`config.mk`:
```
export PLATFORM = ihp-sg13g2
export DESIGN_NAME = execute_stage
export DESIGN_NICKNAME = d
export VERILOG_FILES = /design/src/rtl/execute_stage.sv
export SDC_FILE = /design/constraint.sdc
export NUM_CORES = 1
export LEC_CHECK = 0
export ABC_AREA = 1
export BUFFER_PORTS_ARGS = -buffer_cell sg13g2_buf_2
export CORE_MARGIN = 25
export CORE_UTILIZATION = 25
export CTS_BUF_LIST = sg13g2_buf_16
export CTS_CLUSTER_SIZE = 6
export DETAILED_ROUTE_END_ITERATION = 10
export SLEW_MARGIN = 30
export SYNTH_ARGS = -nofsm -noshare
export SYNTH_HDL_FRONTEND = slang
export SYNTH_SLANG_ARGS = --single-unit
```
`constraint.sdc`:
```
create_clock -name clk -period 10.49 [get_ports clk]
set_clock_uncertainty 0.15 [all_clocks]
set_input_delay 0.5245 -clock clk [delete_from_list [all_inputs] [get_ports clk]]
set_output_delay 0.5245 -clock clk [all_outputs]
set_load 0.005 [all_outputs]
```
`src/rtl/execute_stage.sv`:
```
// Execute stage of a 5-stage RISC-V pipeline: ID/EX register, operand forwarding,
// ALU, branch resolution and the EX/MEM register.
module execute_stage #(
  parameter int DATA_WIDTH = 32,
  parameter int REG_ADDR   = 5
) (
  input  logic                  clk,
  input  logic                  rst,
  input  logic                  FlushE,
  input  logic                  RegWriteD,
  input  logic                  MemWriteD,
  input  logic                  ResultSrcD,
  input  logic                  BranchD,
  input  logic                  ALUSrcD,
  input  logic [2:0]            ALUControlD,
  input  logic [DATA_WIDTH-1:0] RD1D,
  input  logic [DATA_WIDTH-1:0] RD2D,
  input  logic [DATA_WIDTH-1:0] PCD,
  input  logic [DATA_WIDTH-1:0] PCPlus4D,
  input  logic [DATA_WIDTH-1:0] ImmExtD,
  input  logic [REG_ADDR-1:0]   Rs1D,
  input  logic [REG_ADDR-1:0]   Rs2D,
  input  logic [REG_ADDR-1:0]   RdD,
  input  logic [1:0]            ForwardAE,
  input  logic [1:0]            ForwardBE,
  input  logic [DATA_WIDTH-1:0] ResultW,
  output logic [REG_ADDR-1:0]   Rs1E,
  output logic [REG_ADDR-1:0]   Rs2E,
  output logic [REG_ADDR-1:0]   RdE,
  output logic                  PCSrcE,
  output logic [DATA_WIDTH-1:0] PCTargetE,
  output logic                  RegWriteM,
  output logic                  MemWriteM,
  output logic                  ResultSrcM,
  output logic [REG_ADDR-1:0]   RdM,
  output logic [DATA_WIDTH-1:0] ALUResultM,
  output logic [DATA_WIDTH-1:0] WriteDataM,
  output logic [DATA_WIDTH-1:0] PCPlus4M
);

  localparam logic [2:0] ALU_ADD = 3'b000;
  localparam logic [2:0] ALU_SUB = 3'b001;
  localparam logic [2:0] ALU_AND = 3'b010;
  localparam logic [2:0] ALU_OR  = 3'b011;
  localparam logic [2:0] ALU_SLT = 3'b101;

  typedef struct packed {
    logic                  reg_write;
    logic                  mem_write;
    logic                  result_src;
    logic                  branch;
    logic                  alu_src;
    logic [2:0]            alu_ctl;
    logic [DATA_WIDTH-1:0] rd1;
    logic [DATA_WIDTH-1:0] rd2;
    logic [DATA_WIDTH-1:0] pc;
    logic [DATA_WIDTH-1:0] pc_plus4;
    logic [DATA_WIDTH-1:0] imm;
    logic [REG_ADDR-1:0]   rs1;
    logic [REG_ADDR-1:0]   rs2;
    logic [REG_ADDR-1:0]   rd;
  } idex_t;

  typedef struct packed {
    logic                  reg_write;
    logic                  mem_write;
    logic                  result_src;
    logic [REG_ADDR-1:0]   rd;
    logic [DATA_WIDTH-1:0] alu_result;
    logic [DATA_WIDTH-1:0] write_data;
    logic [DATA_WIDTH-1:0] pc_plus4;
  } exmem_t;

  idex_t  idex_d,  idex_q;
  exmem_t exmem_d, exmem_q;

  logic [DATA_WIDTH-1:0] src_a_e;
  logic [DATA_WIDTH-1:0] write_data_e;
  logic [DATA_WIDTH-1:0] src_b_e;
  logic [DATA_WIDTH-1:0] alu_result_e;
  logic                  zero_e;

  // Code 11 is unused by the forwarding unit and falls back to the register value.
  function automatic logic [DATA_WIDTH-1:0] fwd_sel(
    input logic [1:0]            sel,
    input logic [DATA_WIDTH-1:0] reg_val,
    input logic [DATA_WIDTH-1:0] result_w,
    input logic [DATA_WIDTH-1:0] alu_result_m
  );
    case (sel)
      2'b01:   fwd_sel = result_w;
      2'b10:   fwd_sel = alu_result_m;
      default: fwd_sel = reg_val;
    endcase
  endfunction

  function automatic logic [DATA_WIDTH-1:0] alu(
    input logic [2:0]            ctl,
    input logic [DATA_WIDTH-1:0] a,
    input logic [DATA_WIDTH-1:0] b
  );
    logic signed [DATA_WIDTH-1:0] a_s;
    logic signed [DATA_WIDTH-1:0] b_s;
    a_s = a;
    b_s = b;
    case (ctl)
      ALU_ADD: alu = a + b;
      ALU_SUB: alu = a - b;
      ALU_AND: alu = a & b;
      ALU_OR:  alu = a | b;
      ALU_SLT: alu = {{(DATA_WIDTH-1){1'b0}}, (a_s < b_s)};
      default: alu = '0;
    endcase
  endfunction

  // ID/EX: a flush loads a full bubble, data fields included
  always_comb begin
    idex_d = '0;
    if (!FlushE) begin
      idex_d.reg_write  = RegWriteD;
      idex_d.mem_write  = MemWriteD;
      idex_d.result_src = ResultSrcD;
      idex_d.branch     = BranchD;
      idex_d.alu_src    = ALUSrcD;
      idex_d.alu_ctl    = ALUControlD;
      idex_d.rd1        = RD1D;
      idex_d.rd2        = RD2D;
      idex_d.pc         = PCD;
      idex_d.pc_plus4   = PCPlus4D;
      idex_d.imm        = ImmExtD;
      idex_d.rs1        = Rs1D;
      idex_d.rs2        = Rs2D;
      idex_d.rd         = RdD;
    end
  end

  always_ff @(posedge clk or posedge rst) begin
    if (rst) idex_q <= '0;
    else     idex_q <= idex_d;
  end

  // Execute: forwarding uses the EX/MEM register as it stands this cycle
  always_comb begin
    src_a_e      = fwd_sel(ForwardAE, idex_q.rd1, ResultW, exmem_q.alu_result);
    write_data_e = fwd_sel(ForwardBE, idex_q.rd2, ResultW, exmem_q.alu_result);
    src_b_e      = idex_q.alu_src ? idex_q.imm : write_data_e;
    alu_result_e = alu(idex_q.alu_ctl, src_a_e, src_b_e);
    zero_e       = (alu_result_e == '0);
  end

  // EX/MEM: captured every cycle, no flush or stall
  always_comb begin
    exmem_d            = '0;
    exmem_d.reg_write  = idex_q.reg_write;
    exmem_d.mem_write  = idex_q.mem_write;
    exmem_d.result_src = idex_q.result_src;
    exmem_d.rd         = idex_q.rd;
    exmem_d.alu_result = alu_result_e;
    exmem_d.write_data = write_data_e;
    exmem_d.pc_plus4   = idex_q.pc_plus4;
  end

  always_ff @(posedge clk or posedge rst) begin
    if (rst) exmem_q <= '0;
    else     exmem_q <= exmem_d;
  end

  assign Rs1E       = idex_q.rs1;
  assign Rs2E       = idex_q.rs2;
  assign RdE        = idex_q.rd;
  assign PCSrcE     = idex_q.branch & zero_e;
  assign PCTargetE  = idex_q.pc + idex_q.imm;
  assign RegWriteM  = exmem_q.reg_write;
  assign MemWriteM  = exmem_q.mem_write;
  assign ResultSrcM = exmem_q.result_src;
  assign RdM        = exmem_q.rd;
  assign ALUResultM = exmem_q.alu_result;
  assign WriteDataM = exmem_q.write_data;
  assign PCPlus4M   = exmem_q.pc_plus4;

endmodule

```
==> impl_metrics.json, run 1 <==
{
  "ys_ff_latch": 287,
  "die_width_um": 370,
  "max_stage_delay_ns": 0.29,
  "clk_pin_slew_worst_paths_ns": 0.02,
  "min_period_over_period_pct": 54.9,
  "antenna_found_initial": 0,
  "metal3_length_mm": 35.2,
  "period_needed_ns": 5.75,
  "first_global_vias": 12833,
  "critPathLaunchType": "input pin",
  "yosysWarnings": 1,
  "dpl_cell_area_um2": 29300,
  "cellLeakagePower_nw": 4530,
  "crit_path_frequent_cell": "nand2_2",
  "p_per_area_nw_per_um2": 100,
  "synth_nets": 1832,
  "cap_violations": 0,
  "power_switching_mw": 0.651,
  "fmax_ghz": 0.174,
  "wl_metal4_mm": 1.41,
  "ctsResizeCount": 0,
  "synthTopCellsByArea": "dfrbpq_1 (55%), nor2b_1 (8.7%), nand2_1 (5.6%), nand3_1 (3.6%), o21ai_1 (3.4%)",
  "start_util_pct": 25.3,
  "hold_path.class": "reg2reg",
  "postCtsSetupBuffers": 0,
  "coreArea_um2": 102000,
  "gp_congestion": 0.589,
  "setup_viol": 0,
  "ys_types": 31,
  "io_pins": 374,
  "tap-cell-count": 0,
  "seqCellArea_um2": 14100,
  "dieArea_um2": 137000,
  "worstSetupPathType": "in2out",
  "p_comb_share_pct": 13.3,
  "crit_fanout": 8,
  "cts-root-buf": "buf_16",
  "cts_tree": "built",
  "crit_arrival_ns": 5.08,
  "drc": 0,
  "p_seq_share_pct": 50.5,
  "finalMaxSlewViolations": 0,
  "vias": 12374,
  "worstMarginPinSlew_ns": 0.485,
  "synth_top_cell_area_share_pct": 54.8,
  "status": "finished, final reports clean",
  "totalWireLength_mm": 75.0,
  "track_usage_pct": 7.00,
  "nFillCells": 6765,
  "p_int_mw": 2.54,
  "dp_hpwl_mm": 62.8,
  "first_iter_violations": 558,
  "syn_area_per_cell_um2": 15.9,
  "report.final.hold_viol_count": 0,
  "cts_max_path_buffers": 3,
  "slew_headroom_pct": 80.6,
  "fp.dieH_um": 370,
  "portBuffers": 373,
  "area_growth_pct": 24.5,
  "clock_sinks": 287,
  "syn_area_um2": 25600,
  "critPathRequiredTime_ns": 9.82,
  "postRouteAntennaNets": 0,
  "wire_per_inst_um": 35.9,
  "synth_top_area_cell": "dfrbpq_1",
  "syn_inst": 1610,
  "detail_route.vias_per_cell": 5.92,
  "hold_buffers": 0,
  "clock_latency_ns": 0.28,
  "drive_gt1_share_pct": 24.8,
  "grt_overflow": 0,
  "ir_drop_mv": 1.75,
  "drv_fanout": 0,
  "sw_frac_of_total_pct": 20.4,
  "firstDrtPassIters": 4,
  "seq_area_frac_synth_pct": 54.8,
  "critPathSlowestCell": "buf_1",
  "design_area_um2": 31900,
  "multi_input_area_um2": 10200,
  "grt_max_degree": 9,
  "metal2Wirelength_mm": 38.4,
  "final_nets": 2314,
  "htreeDepth": 3,
  "cts_made_buffers": 57,
  "n_antenna_cell": 0,
  "rsz0062_at_grt": "false",
  "end_kind": "output pin",
  "grt_pass1_wl_mm": 106,
  "pwr-share-clk_pct": 36.2,
  "row_count": 84,
  "timing.setup.tns_ns": 0
}
sequential cells by signal, indices dropped and copies added, names as in the netlist, 5 cells and up:
| name | cells |
|---|---|
| PCPlus4M | 32 |
| ALUResultM | 32 |
| idex_q | 133 |
| RdE | 5 |
| Rs2E | 5 |
| exmem_d | 35 |
| Rs1E | 5 |
| RdM | 5 |
| WriteDataM | 32 |
critical path: cells and delay by family:
family                 cells  cell delay (ns)
and+or+nand+nor           38             3.37
buffers and inverters      6             0.74
AOI/OAI and AO/OA          3             0.45
per-stage QoR:
stage	cells	total power, mW	hold slack [ns]	util [%]	setup WS, ns
floorplan	1610	1.89	0.0336	-	4.77
global placement	2033	2.04	0.0343	28.9	4.97
detailed placement	2033	2.05	0.0342	28.9	4.81
CTS	2091	3.21	0.0331	31.5	4.79
global route	2091	3.30	0.0310	31.5	4.23
finish	2091	3.20	0.0384	31.5	4.74
kinds of logic after synthesis:
logic type	Yosys count	synth area share, %
compound gates	243	9.68
xor+xnor	33	1.87
buf+inv	214	5.29
flops	287	54.8
simple gates	833	28.3
metal layers:
| layer | part of all wire (%) | track usage [%] | vias up |
|---|---|---|---|
| Metal1 | - | - | 6416 |
| Metal2 | 51 | 16.4 | 5710 |
| Metal3 | 47 | 11.9 | 246 |
| Metal4 | 1.9 | 0.0583 | 2 |
| Metal5 | 0.051 | 0 | - |
worst paths after layout:
kind	startpoint	to	slack, ns	cells after the start
setup / recovery	ForwardAE[0]	PCSrcE	4.74	47
max in group asynchronous	rst	idex_q[98]	8.11	9
hold reg to reg	exmem_d[4]	PCPlus4M[4]	0.04	0
setup reg to reg	idex_q[178]	ALUResultM[31]	6.07	42
min in group asynchronous	rst	exmem_d[103]	0.41	2
hold / removal	exmem_d[4]	PCPlus4M[4]	0.04	0
layout by cell type, fill, tap and decap left out, types with 10 or more instances in the layout:
cell type / netlist / routed
a21oi_1: 57 / 57
a221oi_1: 31 / 31
a22oi_1: 59 / 59
buf_1: 61 / 120
buf_16: 0 / 57
buf_2: 7 / 373
dfrbpq_1: 287 / 287
inv_1: 137 / 138
nand2_1: 198 / 198
nand2_2: 65 / 65
nand2b_1: 69 / 69
nand3_1: 102 / 102
nand3b_1: 11 / 11
nor2_1: 96 / 96
nor2b_1: 247 / 247
o21ai_1: 95 / 95
xnor2_1: 23 / 23
xor2_1: 10 / 10
power by group through the flow:
stage / Combinational, mW / Sequential [mW] / Clock [mW]
after floorplan: 0.249 / 1.64 / 0
final: 0.425 / 1.61 / 1.16
after global placement: 0.417 / 1.62 / 0
after CTS: 0.427 / 1.61 / 1.17
after detailed placement: 0.425 / 1.62 / 0
after global routing: 0.472 / 1.62 / 1.21
synthesized netlist by cell type:
cell	n
a21o_1	1
a21oi_1	57
a221oi_1	31
a22oi_1	59
and2_1	6
and3_1	2
buf_1	61
buf_2	7
buf_8	2
dfrbpq_1	287
inv_1	137
inv_2	5
inv_4	2
nand2_1	198
nand2_2	65
nand2b_1	69
nand2b_2	2
nand3_1	102
nand3b_1	11
nand4_1	3
nor2_1	96
nor2_2	6
nor2b_1	247
nor2b_2	7
nor3_1	7
nor3_2	2
nor4_1	3
o21ai_1	95
or2_1	7
xnor2_1	23
xor2_1	10
layout make-up:
class                   count  area share (%)
clock inverters             1          0.0170
flip-flops and latches    287            44.0
multi-input cells        1109            32.0
repair buffers            493            13.3
inverters                 144            2.52
clock buffers              57            8.10
(Power assumes the default switching activity.)
==> run 2: changes to the inputs <==
ABC_AREA = 0   (was 1)
clock period = 4.6 ns   (was 10.49 ns; I/O delays follow)
==> impl_metrics.json, run 2 <==
{
  "synthTopCellsByArea": "dfrbpq_1 (43%), mux2_1 (7.7%), nor2b_1 (5.5%), o21ai_1 (4.9%), nand2_1 (3.8%)",
  "fp.dieH_um": 412,
  "n_antenna_cell": 0,
  "portBuffers": 373,
  "vias": 16758,
  "dpl_cell_area_um2": 34900,
  "area_growth_pct": 24.6,
  "final_common_cell": "buf_2",
  "ys_types": 41,
  "cts-root-buf": "buf_16",
  "reg2reg_depth": 21,
  "syn_area_um2": 32700,
  "final_cell_mix": "buf_2 (397), dfrbpq_1 (287), nor2b_1 (198)",
  "tap-cell-count": 0,
  "dieArea_um2": 170000,
  "critPathLaunchType": "input pin",
  "ys_ff_latch": 287,
  "holdWs_ns": 0.0378,
  "p_seq_share_pct": 46.3,
  "p_int_mw": 6.24,
  "cts_tree": "built",
  "gp_congestion": 0.575,
  "timing.setup.tns_ns": 0,
  "firstDrtPassIters": 5,
  "grt_overflow": 0,
  "p_comb_share_pct": 21.1,
  "p_per_area_nw_per_um2": 199,
  "crit_fanout": 8,
  "first_global_vias": 16276,
  "syn_inst": 2074,
  "track_usage_pct": 6.93,
  "synth_nets": 2296,
  "coreArea_um2": 130000,
  "period_needed_ns": 4.40,
  "wire_per_inst_um": 35.2,
  "metal3_length_mm": 40.0,
  "metal2Wirelength_mm": 49.1,
  "synth_top_cell_area_share_pct": 43.0,
  "cts_made_buffers": 57,
  "yosysWarnings": 1,
  "grt_pass1_wl_mm": 132,
  "r2r_start": "ALUResultM[6]",
  "startpoint": "ForwardBE[1]",
  "rrSetupSlack_ns": 1.06,
  "pwr-share-clk_pct": 32.6,
  "wl_metal4_mm": 4.60,
  "end_kind": "output pin",
  "ys.flop_type": "dfrbpq_1",
  "syn_area_per_cell_um2": 15.8,
  "slew_headroom_pct": 80.0,
  "synth_common_cells": "dfrbpq_1 (287), nor2b_1 (198), o21ai_1 (177)",
  "cap_violations": 0,
  "pre_cts_slack_ns": 0.184,
  "totalWireLength_mm": 93.7,
  "clock_latency_ns": 0.29,
  "sw_frac_of_total_pct": 23.2,
  "status": "finished, final reports clean",
  "power_switching_mw": 1.89,
  "worstMarginPinSlew_ns": 0.501,
  "r2r-end": "ALUResultM[31]",
  "cts_max_path_buffers": 3,
  "dp_hpwl_mm": 74.8,
  "antenna_found_initial": 3,
  "die_width_um": 412,
  "finalMaxSlewViolations": 0,
  "io_pins": 374,
  "setup_viol": 0,
  "crit_arrival_ns": 4.02,
  "clock_sinks": 287,
  "final_nets": 2885,
  "htreeDepth": 3,
  "fmax_ghz": 0.227,
  "design_area_um2": 40800,
  "row_count": 95,
  "start_util_pct": 25.2,
  "endpoint": "PCSrcE",
  "hold_path.class": "reg2reg",
  "postRouteAntennaNets": 0,
  "largest_reg_flops": 133,
  "post-synth-top-count-cell": "dfrbpq_1",
  "seq_area_frac_synth_pct": 43.0,
  "detail_route.vias_per_cell": 6.30,
  "ir_drop_mv": 2.91,
  "critPathRequiredTime_ns": 4.22,
  "min_period_over_period_pct": 95.6,
  "synth_top_area_cell": "dfrbpq_1",
  "top_register": "idex_q",
  "report.final.hold_viol_count": 0,
  "final.setup.worst_slack_ns": 0.202,
  "cellLeakagePower_nw": 5850,
  "first_iter_violations": 1298,
  "drv_fanout": 0,
  "drc": 0,
  "clk_pin_slew_worst_paths_ns": 0.02,
  "worstSetupPathType": "in2out",
  "drive_gt1_share_pct": 19.1,
  "grt_max_degree": 9
}
[run 2: what timing repair did]
item | CTS | global route
hold buffers | 185 | 0
setup buffers | 0 | 18
setup endpoints to repair | 1 | 5
resized for setup | 1 | 18
pin swaps | 0 | 16
hold endpoints to repair | 183 | 0
[run 2: cells by family (layout without fill, tap and decap cells)]
kind of cell	Yosys count	in the layout	synth area share [%]
AND/OR/NAND/NOR	825	825	22.2
XOR/XNOR	100	100	4.44
multiplexers	142	142	7.89
flip-flops	287	287	43.0
buffers and inverters	285	873	8.81
AO/OA/AOI/OAI	435	435	13.6
[run 2: cell type report]
class | count | area [um2]
clock buffer | 57 | 2590
clock inverter | 1 | 5.44
fill | 8438 | 88900
inverter | 50 | 276
multi-input combinational | 1502 | 15800
sequential | 287 | 14100
timing repair buffer | 765 | 8020
[run 2: per-stage QoR]
stage / std cells / util [%] / power [mW]
global route: 2662 / 31.4 / 8.43
detailed placement: 2401 / 27.0 / 5.37
finish: 2662 / 31.4 / 8.13
global placement: 2401 / 27.0 / 5.35
CTS: 2644 / 31.3 / 8.13
floorplan: 2074 / - / 4.88
[run 2: power groups by stage]
stage	clock [mW]	combinational, mW	sequential, mW
6_report	2.65	1.72	3.77
3_5_place_dp	0	1.58	3.79
4_1_cts	2.67	1.69	3.77
5_1_grt	2.76	1.88	3.79
2_1_floorplan	0	1.14	3.75
3_3_place_gp	0	1.57	3.79
[run 2: metal layers]
metal | GRT usage (%) | vias to the layer above | share of wire [%]
Metal5 | 0 | - | 0.051
Metal4 | 0.235 | 12 | 4.9
Metal3 | 10.7 | 592 | 43
Metal2 | 17.5 | 7820 | 52
Metal1 | - | 8334 | -
[run 2: worst min path at each step]
stage,from,end,slack [ns],cells past startpoint
after floorplan,exmem_d[102],MemWriteM,0.03,0
after global placement,exmem_d[29],PCPlus4M[29],0.03,0
after detailed placement,exmem_d[27],PCPlus4M[27],0.03,0
after CTS,ResultW[31],WriteDataM[31],0.02,3
after global routing,ResultW[29],WriteDataM[29],0.02,3
final,exmem_d[4],PCPlus4M[4],0.04,0
[run 2: worst max-delay path: stages]
cell and delay (ns):
buf_2 0.07, buf_1 0.21, mux2_1 0.21, mux2_1 0.16, a21o_1 0.16, a22oi_1 0.12, nand4_1 0.33, nand4_1 0.13
a221oi_1 0.14, buf_1 0.12, buf_1 0.13, a21o_1 0.14, a21oi_1 0.21, a21oi_2 0.13, o21ai_1 0.10, a21oi_1 0.08
o21ai_1 0.14, nand3b_1 0.13, nor4_2 0.15, nand4_1 0.21, nor4_1 0.20, nand3_1 0.14, nor4_2 0.23, buf_2 0.15
==> run 3: changes to the inputs <==
SETUP_SLACK_MARGIN = 0.4   (was unset)
==> impl_metrics.json, run 3 (synthesis gave the netlist of run 2 again) <==
{
  "crit_arrival_ns": 3.82,
  "ir_drop_mv": 3.25,
  "crit_fanout": 8,
  "final_nets": 2974,
  "wire_per_inst_um": 34.6,
  "final_common_cell": "buf_2",
  "slew_headroom_pct": 80.7,
  "fmax_ghz": 0.238,
  "n_antenna_cell": 0,
  "start_util_pct": 25.2,
  "portBuffers": 373,
  "grt_overflow": 0,
  "timing.setup.tns_ns": 0,
  "worstSetupPathType": "in2out",
  "finalMaxSlewViolations": 0,
  "antenna_found_initial": 3,
  "grt_pass1_wl_mm": 133,
  "dpl_cell_area_um2": 34900,
  "firstDrtPassIters": 5,
  "first_global_vias": 16384,
  "drc": 0,
  "cts_made_buffers": 57,
  "dieArea_um2": 170000,
  "hold_path.class": "reg2reg",
  "design_area_um2": 41700,
  "first_iter_violations": 1324,
  "report.final.hold_viol_count": 0,
  "cts_max_path_buffers": 3,
  "wl_metal4_mm": 4.69,
  "clock_latency_ns": 0.29,
  "area_growth_pct": 27.4,
  "top_register": "idex_q",
  "end_kind": "output pin",
  "row_count": 95,
  "totalWireLength_mm": 95.3,
  "layout.cells.non_filler": 2751,
  "grt_max_degree": 9,
  "io_pins": 374,
  "metal2Wirelength_mm": 50.4,
  "die_width_um": 412,
  "worstMarginPinSlew_ns": 0.484,
  "fp.dieH_um": 412,
  "status": "finished, final reports clean",
  "p_per_area_nw_per_um2": 197,
  "cellLeakagePower_nw": 5810,
  "period_needed_ns": 4.20,
  "track_usage_pct": 6.97,
  "postRouteAntennaNets": 0,
  "cts-root-buf": "buf_16",
  "tap-cell-count": 0,
  "rsz0062_at_grt": "true",
  "cts_tree": "built",
  "critPathRequiredTime_ns": 4.22,
  "dp_hpwl_mm": 74.8,
  "metal3_length_mm": 40.1,
  "detail_route.vias_per_cell": 6.24,
  "dp_cells": 2401,
  "min_period_over_period_pct": 91.2,
  "drv_fanout": 0,
  "clock_sinks": 287,
  "gp_congestion": 0.575,
  "setup_viol": 0,
  "cap_violations": 0,
  "critPathLaunchType": "input pin",
  "final_cell_mix": "buf_2 (404), dfrbpq_1 (273), buf_1 (252)",
  "htreeDepth": 3,
  "coreArea_um2": 130000,
  "drive_gt1_share_pct": 20.6,
  "clk_pin_slew_worst_paths_ns": 0.02,
  "largest_reg_flops": 133,
  "vias": 17165
}
-- run 3: changes by cell type in the layout (fill, tap and decap cells not counted), moves of 5 or more --
cell | before | now
buf_1 | 178 | 252
mux2_2 | 4 | 9
nor3_1 | 25 | 20
nor3_2 | 1 | 6
dfrbpq_1 | 287 | 273
buf_8 | 4 | 9
buf_2 | 397 | 404
mux2_1 | 138 | 133
dfrbpq_2 | 0 | 14
-- run 3: routing by layer --
layer | vias up | share of wire, % | global-route usage, %
Metal2 | 8005 | 53 | 17.6
Metal3 | 635 | 42 | 10.7
Metal4 | 8 | 4.9 | 0.257
Metal1 | 8517 | - | -
Metal5 | - | 0.066 | 0
-- run 3: through the flow --
step                util (%)  total power, mW  hold WS (ns)  worst slack [ns]
floorplan                  -             4.88        0.0336              1.14
global placement        27.0             5.35        0.0339             0.199
detailed placement      27.0             5.37        0.0342             0.184
CTS                     31.5             8.16        0.0225             0.374
global route            32.2             8.50        0.0174             0.170
finish                  32.2             8.20        0.0384             0.405
-- run 3: layout make-up --
type                       count  area [um2]
clock inverter                 1        5.44
multi-input combinational   1502       15900
fill                        8379       87900
clock buffer                  57        2590
sequential                   287       14100
timing repair buffer         854        8790
inverter                      50         279
-- run 3: power breakdown --
group          switching [mW]  total, mW  internal (mW)
registers               0.123       3.77           3.64
clock network           0.842       2.65           1.80
logic                   0.947       1.79          0.840
-- run 3: path summary, 6_finish.rpt --
| path | from | end | slack [ns] | cells after the start |
|---|---|---|---|---|
| max | ForwardAE[1] | PCSrcE | 0.40 | 27 |
| min | exmem_d[1] | PCPlus4M[1] | 0.04 | 0 |
| max reg2reg | ALUResultM[0] | ALUResultM[31] | 1.10 | 23 |
| min reg2reg | exmem_d[1] | PCPlus4M[1] | 0.04 | 0 |
| max in group asynchronous | rst | WriteDataM[29] | 2.99 | 7 |
| min in group asynchronous | rst | PCPlus4M[31] | 0.21 | 3 |
-- run 3: timing repair --
| item | in CTS | in global routing |
|---|---|---|
| resized for setup | 18 | 63 |
| pin swaps | 21 | 54 |
| hold buffers | 185 | 0 |
| setup buffers | 31 | 76 |
| endpoints found under the hold margin | 183 | 0 |
| endpoints found under the setup margin | 5 | 8 |
-- run 3: worst max-delay path: stages --
cell      delay [ns]
buf_2           0.12
buf_2           0.15
buf_1           0.10
nand2_1         0.05
nand3_1         0.07
nor2b_2         0.17
a22oi_1         0.10
nand4_1         0.08
buf_4           0.11
nand4_1         0.13
a221oi_1        0.28
buf_2           0.15
a21o_1          0.11
a221oi_1        0.07
buf_2           0.12
o21ai_1         0.17
nand4_1         0.16
nand4_1         0.10
a21o_1          0.17
nand3_1         0.13
a221oi_1        0.20
buf_1           0.13
mux2_1          0.16
o21ai_1         0.09
o21ai_1         0.09
nor4_2          0.22
buf_2           0.14
